--- src/rtl/uart_pkg.sv ---
// Shared types and defaults for the UART receive controller.
package uart_pkg;

    typedef enum logic [1:0] {
        IDLE,
        FRAME,
        COMMIT
    } rx_ctrl_state_t;

    localparam int DIV_W             = 16;
    localparam int CAPTURE_EDGE_DEF  = 70;
    localparam int FRAME_EDGES_DEF   = 72;
    localparam int TIMEOUT_EDGES_DEF = 320;

    function automatic logic [DIV_W-1:0] div_limit(input logic [DIV_W-1:0] cfg);
        return (cfg == '0) ? DIV_W'(1) : cfg;
    endfunction

endpackage

--- src/rtl/uart_rx_ctrl_if.sv ---
// Receiver-side and host-side signals of the UART receive controller.
interface uart_rx_ctrl_if #(
    parameter int DEPTH = 8
);
    localparam int CW = $clog2(DEPTH) + 1;

    logic                       rx_en;
    logic [uart_pkg::DIV_W-1:0] cfg_div;
    logic                       bclkx8;
    logic                       rx_status;
    logic [7:0]                 rhr;
    logic                       rd_en;
    logic [7:0]                 rd_data;
    logic                       rd_valid;
    logic [CW-1:0]              fifo_count;
    logic                       overrun;
    logic                       ovr_clr;
    logic                       rx_timeout;

    modport slave (
        input  rx_en, cfg_div, rx_status, rhr, rd_en, ovr_clr,
        output bclkx8, rd_data, rd_valid, fifo_count, overrun, rx_timeout
    );

    modport master (
        output rx_en, cfg_div, rx_status, rhr, rd_en, ovr_clr,
        input  bclkx8, rd_data, rd_valid, fifo_count, overrun, rx_timeout
    );

endinterface

--- src/rtl/uart_rx_fifo.sv ---
// First-word-fall-through sync FIFO; head is registered and tracks pops.
module uart_rx_fifo #(
    parameter int DEPTH = 8,
    parameter int W     = 8
) (
    input  logic                     clk,
    input  logic                     rst_n,
    input  logic                     push_i,
    input  logic [W-1:0]             wdata_i,
    input  logic                     pop_i,
    output logic [W-1:0]             rdata_o,
    output logic [$clog2(DEPTH):0]   count_o,
    output logic                     full_o,
    output logic                     empty_o
);
    localparam int AW = $clog2(DEPTH);

    logic [W-1:0]  mem [DEPTH];
    logic [AW-1:0] wr_ptr_q, rd_ptr_q, rd_ptr_d;
    logic [AW:0]   count_q, count_d;
    logic [W-1:0]  rdata_q, head_d;
    logic          do_push, do_pop;

    assign empty_o = (count_q == '0);
    assign full_o  = (count_q == (AW+1)'(DEPTH));
    assign do_pop  = pop_i & ~empty_o;
    assign do_push = push_i & (~full_o | do_pop);

    assign rd_ptr_d = rd_ptr_q + AW'(do_pop);
    assign count_d  = count_q + (AW+1)'(do_push) - (AW+1)'(do_pop);
    // The new head may be the very byte being written this cycle.
    assign head_d   = (do_push && wr_ptr_q == rd_ptr_d) ? wdata_i : mem[rd_ptr_d];

    always_ff @(posedge clk) begin
        if (do_push) begin
            mem[wr_ptr_q] <= wdata_i;
        end
    end

    always_ff @(posedge clk or negedge rst_n) begin
        if (!rst_n) begin
            wr_ptr_q <= '0;
            rd_ptr_q <= '0;
            count_q  <= '0;
            rdata_q  <= '0;
        end else begin
            wr_ptr_q <= wr_ptr_q + AW'(do_push);
            rd_ptr_q <= rd_ptr_d;
            count_q  <= count_d;
            if (count_d != '0) begin
                rdata_q <= head_d;
            end
        end
    end

    assign rdata_o = rdata_q;
    assign count_o = count_q;

endmodule

--- src/rtl/uart_rx_ctrl.sv ---
// UART receive sequencer: bclkx8 generation, frame tracking, byte FIFO.
// Optional idle timeout flag is built when UART_RX_TIMEOUT_EN is defined.
module uart_rx_ctrl
    import uart_pkg::*;
#(
    parameter int FIFO_DEPTH    = 8,
    parameter int CAPTURE_EDGE  = CAPTURE_EDGE_DEF,
    parameter int FRAME_EDGES   = FRAME_EDGES_DEF
`ifdef UART_RX_TIMEOUT_EN
    ,
    parameter int TIMEOUT_EDGES = TIMEOUT_EDGES_DEF
`endif
) (
    input logic           sys_clk,
    input logic           rst_n,
    uart_rx_ctrl_if.slave bus
);
    localparam logic [6:0] CAP_E = 7'(CAPTURE_EDGE);
    localparam logic [6:0] FRM_E = 7'(FRAME_EDGES);

    logic [DIV_W-1:0] div_cnt_q, div_lim_q;
    logic             bclk_q, rise_q, term;

    assign term = (div_cnt_q >= div_lim_q - DIV_W'(1));

    always_ff @(posedge sys_clk or negedge rst_n) begin
        if (!rst_n) begin
            div_cnt_q <= '0;
            div_lim_q <= DIV_W'(1);
            bclk_q    <= 1'b0;
            rise_q    <= 1'b0;
        end else if (!bus.rx_en) begin
            div_cnt_q <= '0;
            div_lim_q <= div_limit(bus.cfg_div);
            bclk_q    <= 1'b0;
            rise_q    <= 1'b0;
        end else if (term) begin
            div_cnt_q <= '0;
            div_lim_q <= div_limit(bus.cfg_div);
            bclk_q    <= ~bclk_q;
            rise_q    <= ~bclk_q;
        end else begin
            div_cnt_q <= div_cnt_q + DIV_W'(1);
            rise_q    <= 1'b0;
        end
    end

    rx_ctrl_state_t state_q;
    logic [6:0]     edge_q, edge_d;

    assign edge_d = edge_q + 7'd1;

    always_ff @(posedge sys_clk or negedge rst_n) begin
        if (!rst_n) begin
            state_q <= IDLE;
            edge_q  <= '0;
        end else if (!bus.rx_en) begin
            state_q <= IDLE;
            edge_q  <= '0;
        end else begin
            unique case (state_q)
                IDLE: begin
                    edge_q <= '0;
                    if (bus.rx_status) state_q <= FRAME;
                end
                FRAME: begin
                    if (!bus.rx_status) begin
                        state_q <= IDLE;
                        edge_q  <= '0;
                    end else if (rise_q) begin
                        if (edge_d == FRM_E) begin
                            edge_q <= '0;
                        end else begin
                            edge_q <= edge_d;
                            if (edge_d == CAP_E) state_q <= COMMIT;
                        end
                    end
                end
                COMMIT: begin
                    state_q <= FRAME;
                    if (rise_q) edge_q <= edge_d;
                end
                default: begin
                    state_q <= IDLE;
                    edge_q  <= '0;
                end
            endcase
        end
    end

    // RHR has settled by the cycle spent in COMMIT.
    logic push, full, empty, overrun_q;

    assign push = (state_q == COMMIT);

    uart_rx_fifo #(.DEPTH(FIFO_DEPTH), .W(8)) u_fifo (
        .clk     (sys_clk),
        .rst_n   (rst_n),
        .push_i  (push),
        .wdata_i (bus.rhr),
        .pop_i   (bus.rd_en),
        .rdata_o (bus.rd_data),
        .count_o (bus.fifo_count),
        .full_o  (full),
        .empty_o (empty)
    );

    always_ff @(posedge sys_clk or negedge rst_n) begin
        if (!rst_n) begin
            overrun_q <= 1'b0;
        end else if (push && full && !bus.rd_en) begin
            overrun_q <= 1'b1;
        end else if (bus.ovr_clr) begin
            overrun_q <= 1'b0;
        end
    end

    assign bus.bclkx8   = bclk_q;
    assign bus.rd_valid = ~empty;
    assign bus.overrun  = overrun_q;

`ifdef UART_RX_TIMEOUT_EN
    localparam int TW = $clog2(TIMEOUT_EDGES + 1);

    logic [TW-1:0] tmo_cnt_q;
    logic          tmo_q, rxs_q;

    always_ff @(posedge sys_clk or negedge rst_n) begin
        if (!rst_n) begin
            tmo_cnt_q <= '0;
            tmo_q     <= 1'b0;
            rxs_q     <= 1'b0;
        end else begin
            rxs_q <= bus.rx_status;
            if ((bus.rd_en && !empty) || (bus.rx_status && !rxs_q) || empty) begin
                tmo_cnt_q <= '0;
                tmo_q     <= 1'b0;
            end else if (state_q == IDLE && rise_q && !tmo_q) begin
                tmo_cnt_q <= tmo_cnt_q + TW'(1);
                if (tmo_cnt_q + TW'(1) == TW'(TIMEOUT_EDGES)) tmo_q <= 1'b1;
            end
        end
    end

    assign bus.rx_timeout = tmo_q;
`else
    assign bus.rx_timeout = 1'b0;
`endif

endmodule

--- src/flat_wrapper.sv ---
// flat-port wrapper written by rule: the top's interface ports become plain ports
module uart_rx_ctrl_flat import uart_pkg::*;
#(
    parameter int FIFO_DEPTH    = 8,
    parameter int CAPTURE_EDGE  = CAPTURE_EDGE_DEF,
    parameter int FRAME_EDGES   = FRAME_EDGES_DEF

)
  (sys_clk, rst_n, bus_rx_en, bus_cfg_div, bus_rx_status, bus_rhr, bus_rd_en, bus_ovr_clr, bus_bclkx8, bus_rd_data, bus_rd_valid, bus_fifo_count, bus_overrun, bus_rx_timeout);
  uart_rx_ctrl_if #(.DEPTH(8)) bus_i ();
  input logic sys_clk;
  input logic rst_n;
  input wire logic [$bits(bus_i.rx_en)-1:0] bus_rx_en;
  input wire logic [$bits(bus_i.cfg_div)-1:0] bus_cfg_div;
  input wire logic [$bits(bus_i.rx_status)-1:0] bus_rx_status;
  input wire logic [$bits(bus_i.rhr)-1:0] bus_rhr;
  input wire logic [$bits(bus_i.rd_en)-1:0] bus_rd_en;
  input wire logic [$bits(bus_i.ovr_clr)-1:0] bus_ovr_clr;
  output wire logic [$bits(bus_i.bclkx8)-1:0] bus_bclkx8;
  output wire logic [$bits(bus_i.rd_data)-1:0] bus_rd_data;
  output wire logic [$bits(bus_i.rd_valid)-1:0] bus_rd_valid;
  output wire logic [$bits(bus_i.fifo_count)-1:0] bus_fifo_count;
  output wire logic [$bits(bus_i.overrun)-1:0] bus_overrun;
  output wire logic [$bits(bus_i.rx_timeout)-1:0] bus_rx_timeout;
  assign bus_i.rx_en = bus_rx_en;
  assign bus_i.cfg_div = bus_cfg_div;
  assign bus_i.rx_status = bus_rx_status;
  assign bus_i.rhr = bus_rhr;
  assign bus_i.rd_en = bus_rd_en;
  assign bus_i.ovr_clr = bus_ovr_clr;
  assign bus_bclkx8 = bus_i.bclkx8;
  assign bus_rd_data = bus_i.rd_data;
  assign bus_rd_valid = bus_i.rd_valid;
  assign bus_fifo_count = bus_i.fifo_count;
  assign bus_overrun = bus_i.overrun;
  assign bus_rx_timeout = bus_i.rx_timeout;
  uart_rx_ctrl #(.FIFO_DEPTH(FIFO_DEPTH), .CAPTURE_EDGE(CAPTURE_EDGE), .FRAME_EDGES(FRAME_EDGES)) u_core (.sys_clk(sys_clk), .rst_n(rst_n), .bus(bus_i));
endmodule
--- config.mk ---
export PLATFORM = asap7
export DESIGN_NAME = uart_rx_ctrl_flat
export DESIGN_NICKNAME = d
export VERILOG_FILES = /design/src/rtl/uart_pkg.sv /design/src/rtl/uart_rx_ctrl_if.sv /design/src/rtl/uart_rx_fifo.sv /design/src/rtl/uart_rx_ctrl.sv /design/src/flat_wrapper.sv
export SDC_FILE = /design/constraint.sdc
export NUM_CORES = 1
export LEC_CHECK = 0
export BUFFER_PORTS_ARGS = -buffer_cell BUFx2_ASAP7_75t_R
export CORE_MARGIN = 0.5
export CORE_UTILIZATION = 60
export CORNER = BC
export DETAILED_ROUTE_END_ITERATION = 16
export GPL_TIMING_DRIVEN = 0
export PLACE_DENSITY = 0.83
export SLEW_MARGIN = 0
export SYNTH_ARGS = -nofsm -noshare
export SYNTH_HDL_FRONTEND = slang
export SYNTH_HIERARCHICAL = 1
export SYNTH_MINIMUM_KEEP_SIZE = 0
export SYNTH_SLANG_ARGS = --single-unit
--- constraint.sdc ---
# times in ps, capacitances in fF
create_clock -name sys_clk -period 725 [get_ports sys_clk]
set_clock_uncertainty 10 [all_clocks]
set_input_delay 108.75 -clock sys_clk [delete_from_list [all_inputs] [get_ports sys_clk]]
set_output_delay 108.75 -clock sys_clk [all_outputs]
set_load 5 [all_outputs]
==> results of run 1 <==
-- worst max-delay path: cells and delay by family --
family | cells | cell delay (ps)
compound gates | 3 | 64
fa+ha+maj | 1 | 19
buf+inv | 5 | 98
xor+xnor | 1 | 30
simple gates | 3 | 58
-- how the worst max path moves through the flow --
stage | to | slack (ps)
global placement | u_core/u_fifo/rdata_o[6]$_DFFE_PN0P_ | 335
detailed placement | u_core/u_fifo/rdata_o[5]$_DFFE_PN0P_ | 335
finish | u_core/u_fifo/rdata_o[5]$_DFFE_PN0P_ | 387
CTS | u_core/u_fifo/rdata_o[5]$_DFFE_PN0P_ | 392
global route | u_core/div_lim_q[7]$_DFFE_PN0P_ | 381
floorplan | u_core/u_fifo/rdata_o[6]$_DFFE_PN0P_ | 366
-- registers in the layout (all words and copies together) (netlist names), 3 cells and up --
signal and count:
u_core/div_lim_q 16, u_core/u_fifo/wr_ptr_q 3, u_core/u_fifo/mem 64, u_core/u_fifo/rd_ptr_q 3
u_core/edge_q 7, u_core/u_fifo/rdata_o 8, u_core/div_cnt_q 16, u_core/u_fifo/count_o 4
-- Yosys cell counts, types with 3 or more instances --
master / number / share of area
OR2x2_ASAP7_75t_R: 16 / 0.012
AND4x1_ASAP7_75t_R: 32 / 0.029
DFFASRHQNx1_ASAP7_75t_R: 62 / 0.21
OA22x2_ASAP7_75t_R: 4 / 0.0052
AOI211x1_ASAP7_75t_R: 6 / 0.0094
OAI21x1_ASAP7_75t_R: 10 / 0.010
XOR2x2_ASAP7_75t_R: 11 / 0.016
OR3x1_ASAP7_75t_R: 36 / 0.028
BUFx2_ASAP7_75t_R: 49 / 0.032
OR4x1_ASAP7_75t_R: 22 / 0.020
AND2x2_ASAP7_75t_R: 22 / 0.017
OA21x2_ASAP7_75t_R: 25 / 0.023
NOR2x1_ASAP7_75t_R: 65 / 0.051
DFFHQNx1_ASAP7_75t_R: 64 / 0.17
AOI21x1_ASAP7_75t_R: 6 / 0.0062
INVx1_ASAP7_75t_R: 75 / 0.029
AO21x1_ASAP7_75t_R: 95 / 0.074
OA211x2_ASAP7_75t_R: 24 / 0.025
AO21x2_ASAP7_75t_R: 15 / 0.014
NOR3x1_ASAP7_75t_R: 4 / 0.0057
XNOR2x2_ASAP7_75t_R: 20 / 0.029
AO221x1_ASAP7_75t_R: 9 / 0.012
AOI22x1_ASAP7_75t_R: 9 / 0.012
BUFx6f_ASAP7_75t_R: 16 / 0.021
BUFx3_ASAP7_75t_R: 4 / 0.0031
OA31x2_ASAP7_75t_R: 9 / 0.018
AND3x1_ASAP7_75t_R: 43 / 0.034
XNOR2x1_ASAP7_75t_R: 3 / 0.0047
OR5x1_ASAP7_75t_R: 9 / 0.0094
AO31x2_ASAP7_75t_R: 3 / 0.0062
AO32x1_ASAP7_75t_R: 9 / 0.0094
NAND2x1_ASAP7_75t_R: 29 / 0.023
OA33x2_ASAP7_75t_R: 5 / 0.0065
-- cell type report --
class	count	area (µm²)	share of cell area
clock inverters	9	1.210	0.009548
plain buffers	70	6.371	0.05027
repair buffers	36	2.624	0.02071
inverters	75	3.281	0.02588
multi-input cells	559	60.32	0.4759
flip-flops and latches	126	42.17	0.3327
tie cells	63	2.756	0.02174
clock buffers	23	5.103	0.04026
well taps	100	2.916	0.02301
-- routing by layer --
metal | vias to the layer above | track usage | share of wire
M7 | - | 0 | 0
M6 | 0 | 0 | 0
M5 | 2 | 0.02382 | 0.013
M4 | 51 | 0.02943 | 0.14
M3 | 638 | 0.2456 | 0.48
M2 | 4509 | 0.3460 | 0.37
M1 | 3111 | - | -
-- cells by family (layout without fill, tap and decap cells) --
group                      count (synthesis)  after routing  synth area share
and+or+nand+nor                          288            288            0.2451
AOI/OAI and AO/OA                        236            236            0.2414
buffers and inverters                    145            213           0.08597
DFF                                      126            126            0.3756
xor gates and xnor gates                  34             34           0.04896
other                                      3             63          0.001169
adders and majority gates                  1              1          0.001818
-- power breakdown --
part	internal (mW)	leakage, nW	total [mW]	switching, mW
clock network	0.210	5.76	0.338	0.128
logic	0.0344	57.8	0.0737	0.0392
registers	0.220	14.6	0.225	0.00568
total	0.464	78.2	0.637	0.173
==> implementation parameters, run 1 <==
Parameter                              Value

Synthesis
  Synthesis warning total ... 34
  FFs w/ async S/R, synth ... 0.4921
  Leading register cell type out of synthesis ... DFFHQNx1_ASAP7_75t_R
  Number of distinct library cells after synthesis ... 49
  Mapped Area ... 112.3 µm²
  Number of standard cells after synthesis ... 833
  Fraction of the yosys area taken by sequential cells ... 0.3756
  Mapped Avg Cell Area ... 0.1348 µm²
  Flop and latch count out of synthesis ... 126

Clocking
  Post-CTS setup buffer count ... 0
  CTS max path bufs ... 2
  Clk sinks ... 126
  Source-to-sink clock delay at the later pin of the worst-skew pair ... 64 ps
  CTS tree ... done
  Number of buffers inserted during clock tree synthesis ... 17
  Clock transition at the registers of the reported paths ... 12 ps
  CTS root buffer ... BUFx4_ASAP7_75t_R
  Number of levels in the clock H-tree ... 4
  PostCTS Resize Cnt ... 0
  Hold buffers post-CTS ... 0

STA
  Top achievable clock speed ... 2956 MHz
  Setup TNS Final ... 0 ps
  Period Utilization, post-route ... 0.4665
  RSZ-0062 raised after global routing ... no
  Setup slack after layout ... 386.8 ps
  Clock period minus final worst setup slack ... 338.2 ps
  Max-slew violation count ... 0
  Number of failing setup endpoints in the final timing report ... 0
  Number of hold violations in the final report ... 0
  Least-Margin Pin Slew ... 241.9 ps
  Hold Slack ... 28.97 ps
  Rel. slew slack ... 0.2439

Critical path
  Launch point of the worst path ... bus_rd_en
  Critical Path Sink Type ... flop
  Cells on worst reg2reg path ... 11
  Maximum single-stage delay on the critical path ... 30 ps
  Maximum fanout along the worst path ... 10
  Critical R2R Launch ... u_core/div_lim_q[0]$_DFFE_PN1P_
  Worst reg2reg endpoint ... u_core/div_lim_q[7]$_DFFE_PN0P_
  CP startpoint kind ... primary input
  Worst path most repeated cell ... BUFx2_ASAP7_75t_R
  R2R setup slack ... 389 ps
  Cell with the biggest individual delay on the critical path ... XNOR2x2_ASAP7_75t_R
  Critical path class ... primary input to flop
  Required time worst endpoint ... 769 ps
  CP Cell Sequence ... BUFx2 -> BUFx6f -> INVx1 -> BUFx3 -> NOR2x1 -> AND2x2 -> FAx1 -> XNOR2x2 -> OR2x2 -> BUFx2 -> OA31x2 -> AO32x1 -> AO21x2
  Signal arrival time at the worst endpoint ... 382 ps

Placed design
  Placed standard-cell area ... 120.4 µm²
  Placer Congestion ... 0.5680
  Worst slack, placed ... 334.7 ps
  Count of buffers inserted at the top-level ports ... 36
  Number of cells after detailed placement ... 1029
  Estimated wirelength of the detail-placed design ... 1607 µm

Worst hold path
  Worst min-delay path category ... flop to flop
  Hold-critical path depth ... 1
  End point of the most critical hold path ... u_core/u_fifo/rdata_o[7]$_DFFE_PN0P_
  Hold_sp ... u_core/u_fifo/rdata_o[7]$_DFFE_PN0P_

Global routing
  Number of global-route vias before repair ... 7249
  Tot GR Track Use ... 0.1314
  Global-route wire length before repair ... 3581 µm
  Grt total ovfl ... 0
  Pin count of the biggest net entering global routing ... 63

Floorplan
  Count of standard-cell rows ... 50
  Die extent in y ... 14.68 µm
  Chip Width ... 14.68 µm
  Starting utilization of the core area ... 0.6111
  Die Outline Area ... 215.4 µm²
  Ports placed on the boundary ... 46
  Core area ... 183.7 µm²

Routing
  DR vias/cell ... 7.833
  M2 layer wirelength in the final routing ... 843 µm
  Remaining design rule violation count ... 0
  Routed wl M3 ... 1073 µm
  Number of nets with antenna violations after detailed routing ... 0
  Total vias in the final route ... 8311
  M4 Routed Length ... 307 µm
  Drt pass-1 iters ... 4
  Starting DRC count in detailed routing ... 312
  Total wire length after detailed routing ... 2253 µm
  Post-DR wirelength/cell ... 2.123 µm

Power and ir drop
  Total power after layout ... 0.6371 mW
  Power density normalized to cell area ... 5027 nW/µm²
  Leakage component of the power ... 78.23 nW
  Maximum vdd ir drop ... 2695 µV

Job
  Max-cap violations ... 0

Cells and area
  Area growth from synthesis to final layout ... 12.90%
  Final standard cell utilization of the core ... 0.6899
  Most frequent cells in the layout ... 95 x AO21x1_ASAP7_75t_R, 86 x BUFx2_ASAP7_75t_R, 75 x INVx1_ASAP7_75t_R
  Nets ... 979
  Filler Cells Inserted ... 921
  Commonest non-fill, non-tap cell in the layout ... AO21x1_ASAP7_75t_R
  Post-Layout Cell Count ... 1061
  Ratio of cells with drive above 1 in the final layout ... 0.3143
  Antenna cells ... 0
  Post-route cell area ... 126.7 µm²

Status
  Run status ... completed
No activity file was read; power rests on OpenSTA's default activity.
==> inputs of run 2 (changes only) <==
--- a/config.mk
+++ b/config.mk
@@ -5,13 +5,14 @@
 export SDC_FILE = /design/constraint.sdc
 export NUM_CORES = 1
 export LEC_CHECK = 0
+export ABC_AREA = 1
 export BUFFER_PORTS_ARGS = -buffer_cell BUFx2_ASAP7_75t_R
 export CORE_MARGIN = 0.5
-export CORE_UTILIZATION = 60
+export CORE_UTILIZATION = 56
 export CORNER = BC
 export DETAILED_ROUTE_END_ITERATION = 16
 export GPL_TIMING_DRIVEN = 0
-export PLACE_DENSITY = 0.83
+export PLACE_DENSITY = 0.82
 export SLEW_MARGIN = 0
 export SYNTH_ARGS = -nofsm -noshare
 export SYNTH_HDL_FRONTEND = slang
==> constraint.sdc (replaced) <==
# times in ps, capacitances in fF
create_clock -name sys_clk -period 300 [get_ports sys_clk]
set_clock_uncertainty 10 [all_clocks]
set_input_delay 45 -clock sys_clk [delete_from_list [all_inputs] [get_ports sys_clk]]
set_output_delay 45 -clock sys_clk [all_outputs]
set_load 5 [all_outputs]
==> run 2 against run 1 <==
Compared with the run above: the flow now finishes with violations (setup timing); worst hold slack lost 23 ps; non-clock buffer count grew 59; sequential power grew to 2.9 times the previous value; register-to-register slack lost 410 ps; synthesized area grew 5.4%; utilization shrank 0.32 points.
==> implementation parameters, run 2 <==
Parameter                              Value

Status
  Run status ... complete, but fails checks
  Violated checks ... setup timing

Routing
  Remaining design rule violation count ... 0
  M4 Routed Length ... 171 µm
  Routed wl M3 ... 1219 µm
  Post-DR wirelength/cell ... 1.842 µm
  Number of nets with antenna violations after detailed routing ... 0
  Total wire length after detailed routing ... 2264 µm
  Total vias in the final route ... 8198
  DR vias/cell ... 6.670
  M2 layer wirelength in the final routing ... 843 µm
  Drt pass-1 iters ... 3
  Starting DRC count in detailed routing ... 130

Synthesis
  Leading register cell type out of synthesis ... DFFHQNx1_ASAP7_75t_R
  Synthesis warning total ... 34
  Mapped Area ... 118.3 µm²
  Share of the synthesized netlist area taken by xor and xnor gates ... 0.04475
  Most frequent cell after synthesis ... NAND2x1_ASAP7_75t_R
  Largest family of logic cells by synthesized area ... simple AND/OR/NAND/NOR gates
  Fraction of the yosys area taken by sequential cells ... 0.3565
  Number of distinct library cells after synthesis ... 35
  Post-synth top area cell ... DFFASRHQNx1_ASAP7_75t_R
  Flop and latch count out of synthesis ... 126
  Fraction of the mapped netlist area in simple logic gates ... 0.3236
  Number of standard cells after synthesis ... 905
  Share of Yosys cell area claimed by the top area cell type ... 0.1987
  Adder and majority gate portion of the synthesized area ... 0.005054
  Most area-consuming cells after synthesis ... DFFASRHQNx1_ASAP7_75t_R 20%, DFFHQNx1_ASAP7_75t_R 16%, NAND2x1_ASAP7_75t_R 11%
  Complex-gate fraction of the synthesized area ... 0.2020
  FFs w/ async S/R, synth ... 0.4921
  Mapped Avg Cell Area ... 0.1307 µm²
  Cell types with the highest counts after synthesis ... 146 x NAND2x1_ASAP7_75t_R, 133 x NOR2x1_ASAP7_75t_R, 104 x INVx1_ASAP7_75t_R

Floorplan
  Die Outline Area ... 241.2 µm²
  Ports placed on the boundary ... 46
  Core area ... 207.1 µm²
  Starting utilization of the core area ... 0.5711
  Count of standard-cell rows ... 53
  Die extent in y ... 15.53 µm
  Chip Width ... 15.53 µm

Global routing
  Grt total ovfl ... 0
  Number of global-route vias before repair ... 7635
  Tot GR Track Use ... 0.1169
  Global-route wire length before repair ... 3670 µm
  Pin count of the biggest net entering global routing ... 63

STA
  Number of hold violations in the final report ... 0
  RSZ-0062 raised after global routing ... yes
  Number of failing setup endpoints in the final timing report ... 41
  Max-slew violation count ... 0
  Period Utilization, post-route ... 1.057
  Least-Margin Pin Slew ... 226.3 ps
  Hold Slack ... 5.537 ps
  Setup slack after layout ... -17.16 ps
  Top achievable clock speed ... 3153 MHz
  Rel. slew slack ... 0.2929
  Clock period minus final worst setup slack ... 317.2 ps
  Setup TNS Final ... -503.5 ps

Clocking
  CTS root buffer ... BUFx4_ASAP7_75t_R
  Source-to-sink clock delay at the later pin of the worst-skew pair ... 63 ps
  Number of levels in the clock H-tree ... 4
  Clk sinks ... 126
  Number of buffers inserted during clock tree synthesis ... 17
  Clock transition at the registers of the reported paths ... 12 ps
  CTS max path bufs ... 2
  CTS tree ... done

Cells and area
  Antenna cells ... 0
  Final standard cell utilization of the core ... 0.6867
  Most frequent cells in the layout ... 141 x NAND2x1_ASAP7_75t_R, 126 x NOR2x1_ASAP7_75t_R, 112 x BUFx2_ASAP7_75t_R
  Ratio of cells with drive above 1 in the final layout ... 0.3206
  Area growth from synthesis to final layout ... 20.24%
  Filler Cells Inserted ... 987
  Nets ... 1141
  Largest register by flop count ... u_core/u_fifo/mem
  Commonest non-fill, non-tap cell in the layout ... NAND2x1_ASAP7_75t_R
  Biggest registers after layout ... u_core/u_fifo/mem: 64 flops, u_core/div_cnt_q: 16 flops, u_core/div_lim_q: 16 flops
  Largest register FFs ... 64

Placed design
  Placer Congestion ... 0.5655
  Worst slack, placed ... -57.34 ps
  Count of buffers inserted at the top-level ports ... 35
  Estimated wirelength of the detail-placed design ... 1543 µm

Power and ir drop
  Power density normalized to cell area ... 20010 nW/µm²
  Maximum vdd ir drop ... 6778 µV
  Total power after layout ... 2.846 mW
  Leakage component of the power ... 85.85 nW

Critical path
  Worst reg2reg endpoint ... u_core/div_lim_q[8]$_DFFE_PN0P_
  Maximum fanout along the worst path ... 10
  Cells on worst reg2reg path ... 14
  Critical path class ... flop to flop
  CP startpoint kind ... flop
  R2R setup slack ... -17 ps
  Required time worst endpoint ... 335 ps
  Signal arrival time at the worst endpoint ... 352 ps
  Critical Path Sink Type ... flop
  Critical R2R Launch ... u_core/div_lim_q[0]$_DFFE_PN1P_

Worst hold path
  Hold-critical path depth ... 5
  Hold_sp ... bus_cfg_div[2]
  End point of the most critical hold path ... u_core/div_lim_q[2]$_DFFE_PN0P_
  Worst min-delay path category ... primary input to flop

Job
  Max-cap violations ... 0
-- run 2: through the flow --
stage	cells	instance area, µm²
floorplan	965	121.3
global placement	1106	126.9
detailed placement	1106	126.9
CTS	1215	140.7
global route	1229	142.2
finish	1229	142.2
-- run 2: layout make-up --
class,instances,area (µm²),share of cell area
tie cells,63,2.756,0.01938
plain buffers,39,3.412,0.02399
clock inverters,10,1.473,0.01035
multi-input cells,630,69.15,0.4863
flip-flops and latches,126,42.17,0.2965
clock buffers,22,4.986,0.03506
well taps,106,3.091,0.02173
inverters,107,4.870,0.03424
repair buffers,126,10.31,0.07248
-- run 2: cell families after synthesis --
logic type               Yosys count
AO/OA/AOI/OAI                    214
buffers and inverters            146
adder cells (fa/ha/maj)            4
XOR/XNOR                          33
flip-flops                       126
other                              3
AND/OR/NAND/NOR                  379
-- run 2: how the worst max path moves through the flow --
stage | cells after the start | startpoint | end | slack [ps]
after floorplan | 16 | u_core/div_lim_q[0]$_DFFE_PN1P_ | u_core/bus.bclkx8$_DFFE_PN0P_ | -25
after global placement | 15 | u_core/div_lim_q[0]$_DFFE_PN1P_ | u_core/div_cnt_q[14]$_DFF_PN0_ | -55
after detailed placement | 15 | u_core/div_lim_q[0]$_DFFE_PN1P_ | u_core/div_cnt_q[13]$_DFF_PN0_ | -57
after CTS | 14 | u_core/div_lim_q[0]$_DFFE_PN1P_ | u_core/div_cnt_q[13]$_DFF_PN0_ | -15
after global routing | 16 | u_core/div_lim_q[0]$_DFFE_PN1P_ | u_core/div_lim_q[11]$_DFFE_PN0P_ | -30
final | 14 | u_core/div_lim_q[0]$_DFFE_PN1P_ | u_core/div_lim_q[8]$_DFFE_PN0P_ | -17
-- run 2: per-layer routing --
layer / GRT usage / part of all wire
M7: 0 / 0
M6: 0 / 0
M5: 0.01813 / 0.013
M4: 0.02477 / 0.076
M3: 0.2506 / 0.54
M2: 0.2736 / 0.37
-- run 2: where the power goes --
part / internal, mW / total (mW) / switching, mW
Clock: 0.501 / 0.812 / 0.311
Sequential: 0.626 / 0.657 / 0.0309
Combinational: 0.475 / 1.38 / 0.901
-- run 2: repair_timing --
action	4_1_cts	5_1_grt
gates resized for setup	19	11
endpoints found under the setup margin	42	42
pin swaps	34	25
endpoints found under the hold margin	32	24
cloned	0	2
setup buffers	38	8
hold buffers	39	5
-- run 2: critical path, stage by stage (launching register included) --
cell and delay (ps):
DFFASRHQNx1_ASAP7_75t_R 51, NAND2x2_ASAP7_75t_R 20, NOR2x2_ASAP7_75t_R 19, NAND2x2_ASAP7_75t_R 17, BUFx6f_ASAP7_75t_R 16, OAI21x1_ASAP7_75t_R 13, NAND2x1_ASAP7_75t_R 17, XOR2x2_ASAP7_75t_R 30
NOR3x1_ASAP7_75t_R 11, NAND3x1_ASAP7_75t_R 17, NOR2x1_ASAP7_75t_R 14, NOR2x2_ASAP7_75t_R 16, BUFx6f_ASAP7_75t_R 21, NAND3x1_ASAP7_75t_R 10, NAND2x1_ASAP7_75t_R 12
==> inputs of run 3 (changes only) <==
--- a/config.mk
+++ b/config.mk
@@ -8,11 +8,12 @@
 export ABC_AREA = 1
 export BUFFER_PORTS_ARGS = -buffer_cell BUFx2_ASAP7_75t_R
 export CORE_MARGIN = 0.5
-export CORE_UTILIZATION = 56
+export CORE_UTILIZATION = 40
 export CORNER = BC
 export DETAILED_ROUTE_END_ITERATION = 16
 export GPL_TIMING_DRIVEN = 0
-export PLACE_DENSITY = 0.82
+export MAX_ROUTING_LAYER = M5
+export PLACE_DENSITY = 0.63
 export SLEW_MARGIN = 0
 export SYNTH_ARGS = -nofsm -noshare
 export SYNTH_HDL_FRONTEND = slang
==> run 3 against run 2 <==
Compared with the run above: the run still ends with setup timing unresolved; via count shrank 1.8%; clock power shrank 10%; flip-flop and latch count is the same; register-to-register slack gained 7 ps; count of clock-buffer cells in the layout shrank 5; final area grew 1.6%; worst setup slack gained 6.5 ps; fmax grew 2.1%; global-route usage shrank 0.48 points; power shrank 2.3%; sequential power is essentially flat; largest cell class unchanged; first-iteration DRC count shrank 23%.
==> implementation parameters, run 3 (same netlist as run 2, synthesis figures left out) <==
Parameter                              Value

Floorplan
  Die Outline Area ... 331.1 µm²
  Starting utilization of the core area ... 0.4062
  Core area ... 291.2 µm²
  Chip Width ... 18.20 µm
  Ports placed on the boundary ... 46
  Count of standard-cell rows ... 63
  Die extent in y ... 18.20 µm

Cells and area
  Biggest registers after layout ... u_core/u_fifo/mem: 64 flops, u_core/div_cnt_q: 16 flops, u_core/div_lim_q: 16 flops
  Post-Layout Cell Count ... 1265
  Filler Cells Inserted ... 1503
  Ratio of cells with drive above 1 in the final layout ... 0.3292
  Area growth from synthesis to final layout ... 22.20%
  Final standard cell utilization of the core ... 0.4964
  Antenna cells ... 0
  Most frequent cells in the layout ... 139 x NAND2x1_ASAP7_75t_R, 130 x NOR2x1_ASAP7_75t_R, 111 x BUFx2_ASAP7_75t_R
  Largest register FFs ... 64
  Largest register by flop count ... u_core/u_fifo/mem
  Commonest non-fill, non-tap cell in the layout ... NAND2x1_ASAP7_75t_R
  Nets ... 1157

STA
  Period Utilization, post-route ... 1.035
  Top achievable clock speed ... 3219 MHz
  Number of hold violations in the final report ... 0
  Clock period minus final worst setup slack ... 310.6 ps
  Hold Slack ... 3.526 ps
  Max-slew violation count ... 0
  Rel. slew slack ... 0.2820
  Number of failing setup endpoints in the final timing report ... 34
  RSZ-0062 raised after global routing ... yes
  Setup TNS Final ... -245.5 ps
  Setup slack after layout ... -10.63 ps
  Least-Margin Pin Slew ... 229.8 ps

Worst hold path
  Worst min-delay path category ... primary input to flop
  End point of the most critical hold path ... u_core/div_lim_q[0]$_DFFE_PN1P_
  Hold-critical path depth ... 6
  Hold_sp ... bus_cfg_div[0]

Clocking
  Source-to-sink clock delay at the later pin of the worst-skew pair ... 65 ps
  Clock transition at the registers of the reported paths ... 15 ps
  Clk sinks ... 126
  Number of buffers inserted during clock tree synthesis ... 17
  CTS tree ... done
  Number of levels in the clock H-tree ... 4
  CTS root buffer ... BUFx4_ASAP7_75t_R
  CTS max path bufs ... 2

Routing
  Top sig layer ... M5
  Starting DRC count in detailed routing ... 100
  Number of nets with antenna violations after detailed routing ... 0
  Total wire length after detailed routing ... 2234 µm
  Total vias in the final route ... 8051
  Remaining design rule violation count ... 0
  M2 layer wirelength in the final routing ... 1019 µm
  Drt pass-1 iters ... 4
  Post-DR wirelength/cell ... 1.766 µm
  DR vias/cell ... 6.364
  Routed wl M3 ... 1083 µm
  M4 Routed Length ... 95 µm

Critical path
  Critical Path Sink Type ... flop
  Critical path class ... flop to flop
  Maximum single-stage delay on the critical path ... 51 ps
  Required time worst endpoint ... 336 ps
  Cells on worst reg2reg path ... 16
  Signal arrival time at the worst endpoint ... 347 ps
  Category of cells accounting for the largest share of critical-path delay ... simple AND/OR/NAND/NOR gates
  CP Cell Sequence ... NAND2x1 -> NOR2x2 -> NAND2x2 -> BUFx6f -> OAI21x1 -> BUFx3 -> AOI21x1 -> NOR2x1 -> NAND2x1 -> OAI21x1 -> NAND3x1 -> NAND2x1 -> NOR2x2 -> NAND2x2 -> BUFx12f -> OAI21x1
  R2R setup slack ... -11 ps
  Maximum fanout along the worst path ... 5
  Critical R2R Launch ... u_core/div_lim_q[4]$_DFFE_PN0P_
  Combined buffer and inverter count along the critical path ... 3
  Cell with the biggest individual delay on the critical path ... DFFASRHQNx1_ASAP7_75t_R
  CP startpoint kind ... flop
  Worst reg2reg endpoint ... u_core/bus.bclkx8$_DFFE_PN0P_

Status
  Violated checks ... setup timing
  Run status ... complete, but fails checks

Global routing
  Grt total ovfl ... 0
  Global-route wire length before repair ... 3607 µm
  Pin count of the biggest net entering global routing ... 63
  Tot GR Track Use ... 0.1121
  Number of global-route vias before repair ... 7396

Power and ir drop
  Power density normalized to cell area ... 19240 nW/µm²
  Leakage component of the power ... 86.23 nW
  Maximum vdd ir drop ... 8558 µV
  Total power after layout ... 2.781 mW

Placed design
  Count of buffers inserted at the top-level ports ... 35
  Placer Congestion ... 0.5791
  Estimated wirelength of the detail-placed design ... 1577 µm
  Number of cells after detailed placement ... 1126

Job
  Max-cap violations ... 0
-- run 3: changes by cell type in the layout (fill, tap and decap cells not counted), moves of 3 or more --
cell / previous run / this run
CKINVDCx8_ASAP7_75t_R: 0 / 3
NOR2x1_ASAP7_75t_R: 126 / 130
BUFx24_ASAP7_75t_R: 3 / 0
BUFx3_ASAP7_75t_R: 40 / 58
NOR2x2_ASAP7_75t_R: 21 / 17
INVx5_ASAP7_75t_R: 4 / 0
-- run 3: layer usage --
layer | vias to the layer above | global-route usage
M3 | 253 | 0.1679
M2 | 4498 | 0.2190
M5 | 0 | 0.01690
M6 | 0 | -
M7 | - | -
M1 | 3255 | -
M4 | 45 | 0.01718
-- run 3: timing repair --
item                                    CTS  global route
setup buffers                            34            27
cloned                                    2             0
hold buffers                             44             0
pin swaps                                32            23
gates resized for setup                  22             8
endpoints found under the setup margin   42            42
hold endpoints to repair                 64             0
-- run 3: metrics by stage --
| step | setup slack [ps] | area, µm² |
|---|---|---|
| floorplan | -25.33 | 121.3 |
| global placement | -57.64 | 127.5 |
| global route | -20.87 | 144.5 |
| detailed placement | -58.83 | 127.5 |
| CTS | -16.16 | 141.7 |
| finish | -10.63 | 144.5 |
-- run 3: worst max path at each step --
stage,startpoint,to,cells past startpoint
6_report,u_core/div_lim_q[4]$_DFFE_PN0P_,u_core/bus.bclkx8$_DFFE_PN0P_,16
5_1_grt,u_core/div_lim_q[4]$_DFFE_PN0P_,u_core/div_cnt_q[11]$_DFF_PN0_,16
4_1_cts,u_core/div_lim_q[1]$_DFFE_PN0P_,u_core/div_cnt_q[11]$_DFF_PN0_,14
3_5_place_dp,u_core/div_lim_q[0]$_DFFE_PN1P_,u_core/bus.bclkx8$_DFFE_PN0P_,16
3_3_place_gp,u_core/div_lim_q[0]$_DFFE_PN1P_,u_core/bus.bclkx8$_DFFE_PN0P_,16
2_1_floorplan,u_core/div_lim_q[0]$_DFFE_PN1P_,u_core/bus.bclkx8$_DFFE_PN0P_,16
-- run 3: area by class of cell --
type / instances / area [µm²] / share of cell area
multi-input combinational: 630 / 69.17 / 0.4786
sequential: 126 / 42.17 / 0.2917
timing repair buffer: 142 / 11.59 / 0.08020
inverter: 107 / 4.884 / 0.03379
tap: 126 / 3.674 / 0.02542
clock inverter: 15 / 3.514 / 0.02431
buffer: 39 / 3.412 / 0.02361
clock buffer: 17 / 3.368 / 0.02330
tie: 63 / 2.756 / 0.01907
-- run 3: worst reg2reg max path, stage by stage (launching register included) --
cell	delay (ps)
DFFASRHQNx1_ASAP7_75t_R	51
NAND2x1_ASAP7_75t_R	20
NOR2x2_ASAP7_75t_R	17
NAND2x2_ASAP7_75t_R	17
BUFx6f_ASAP7_75t_R	17
OAI21x1_ASAP7_75t_R	13
BUFx3_ASAP7_75t_R	19
AOI21x1_ASAP7_75t_R	13
NOR2x1_ASAP7_75t_R	12
NAND2x1_ASAP7_75t_R	10
OAI21x1_ASAP7_75t_R	9
NAND3x1_ASAP7_75t_R	13
NAND2x1_ASAP7_75t_R	11
NOR2x2_ASAP7_75t_R	15
NAND2x2_ASAP7_75t_R	15
BUFx12f_ASAP7_75t_R	22
OAI21x1_ASAP7_75t_R	10
-- run 3: report_power, final --
group	leakage [nW]	internal [mW]	total [mW]	switching [mW]
Sequential	14.7	0.626	0.656	0.0302
Clock	4.93	0.368	0.729	0.361
Combinational	66.6	0.492	1.40	0.904
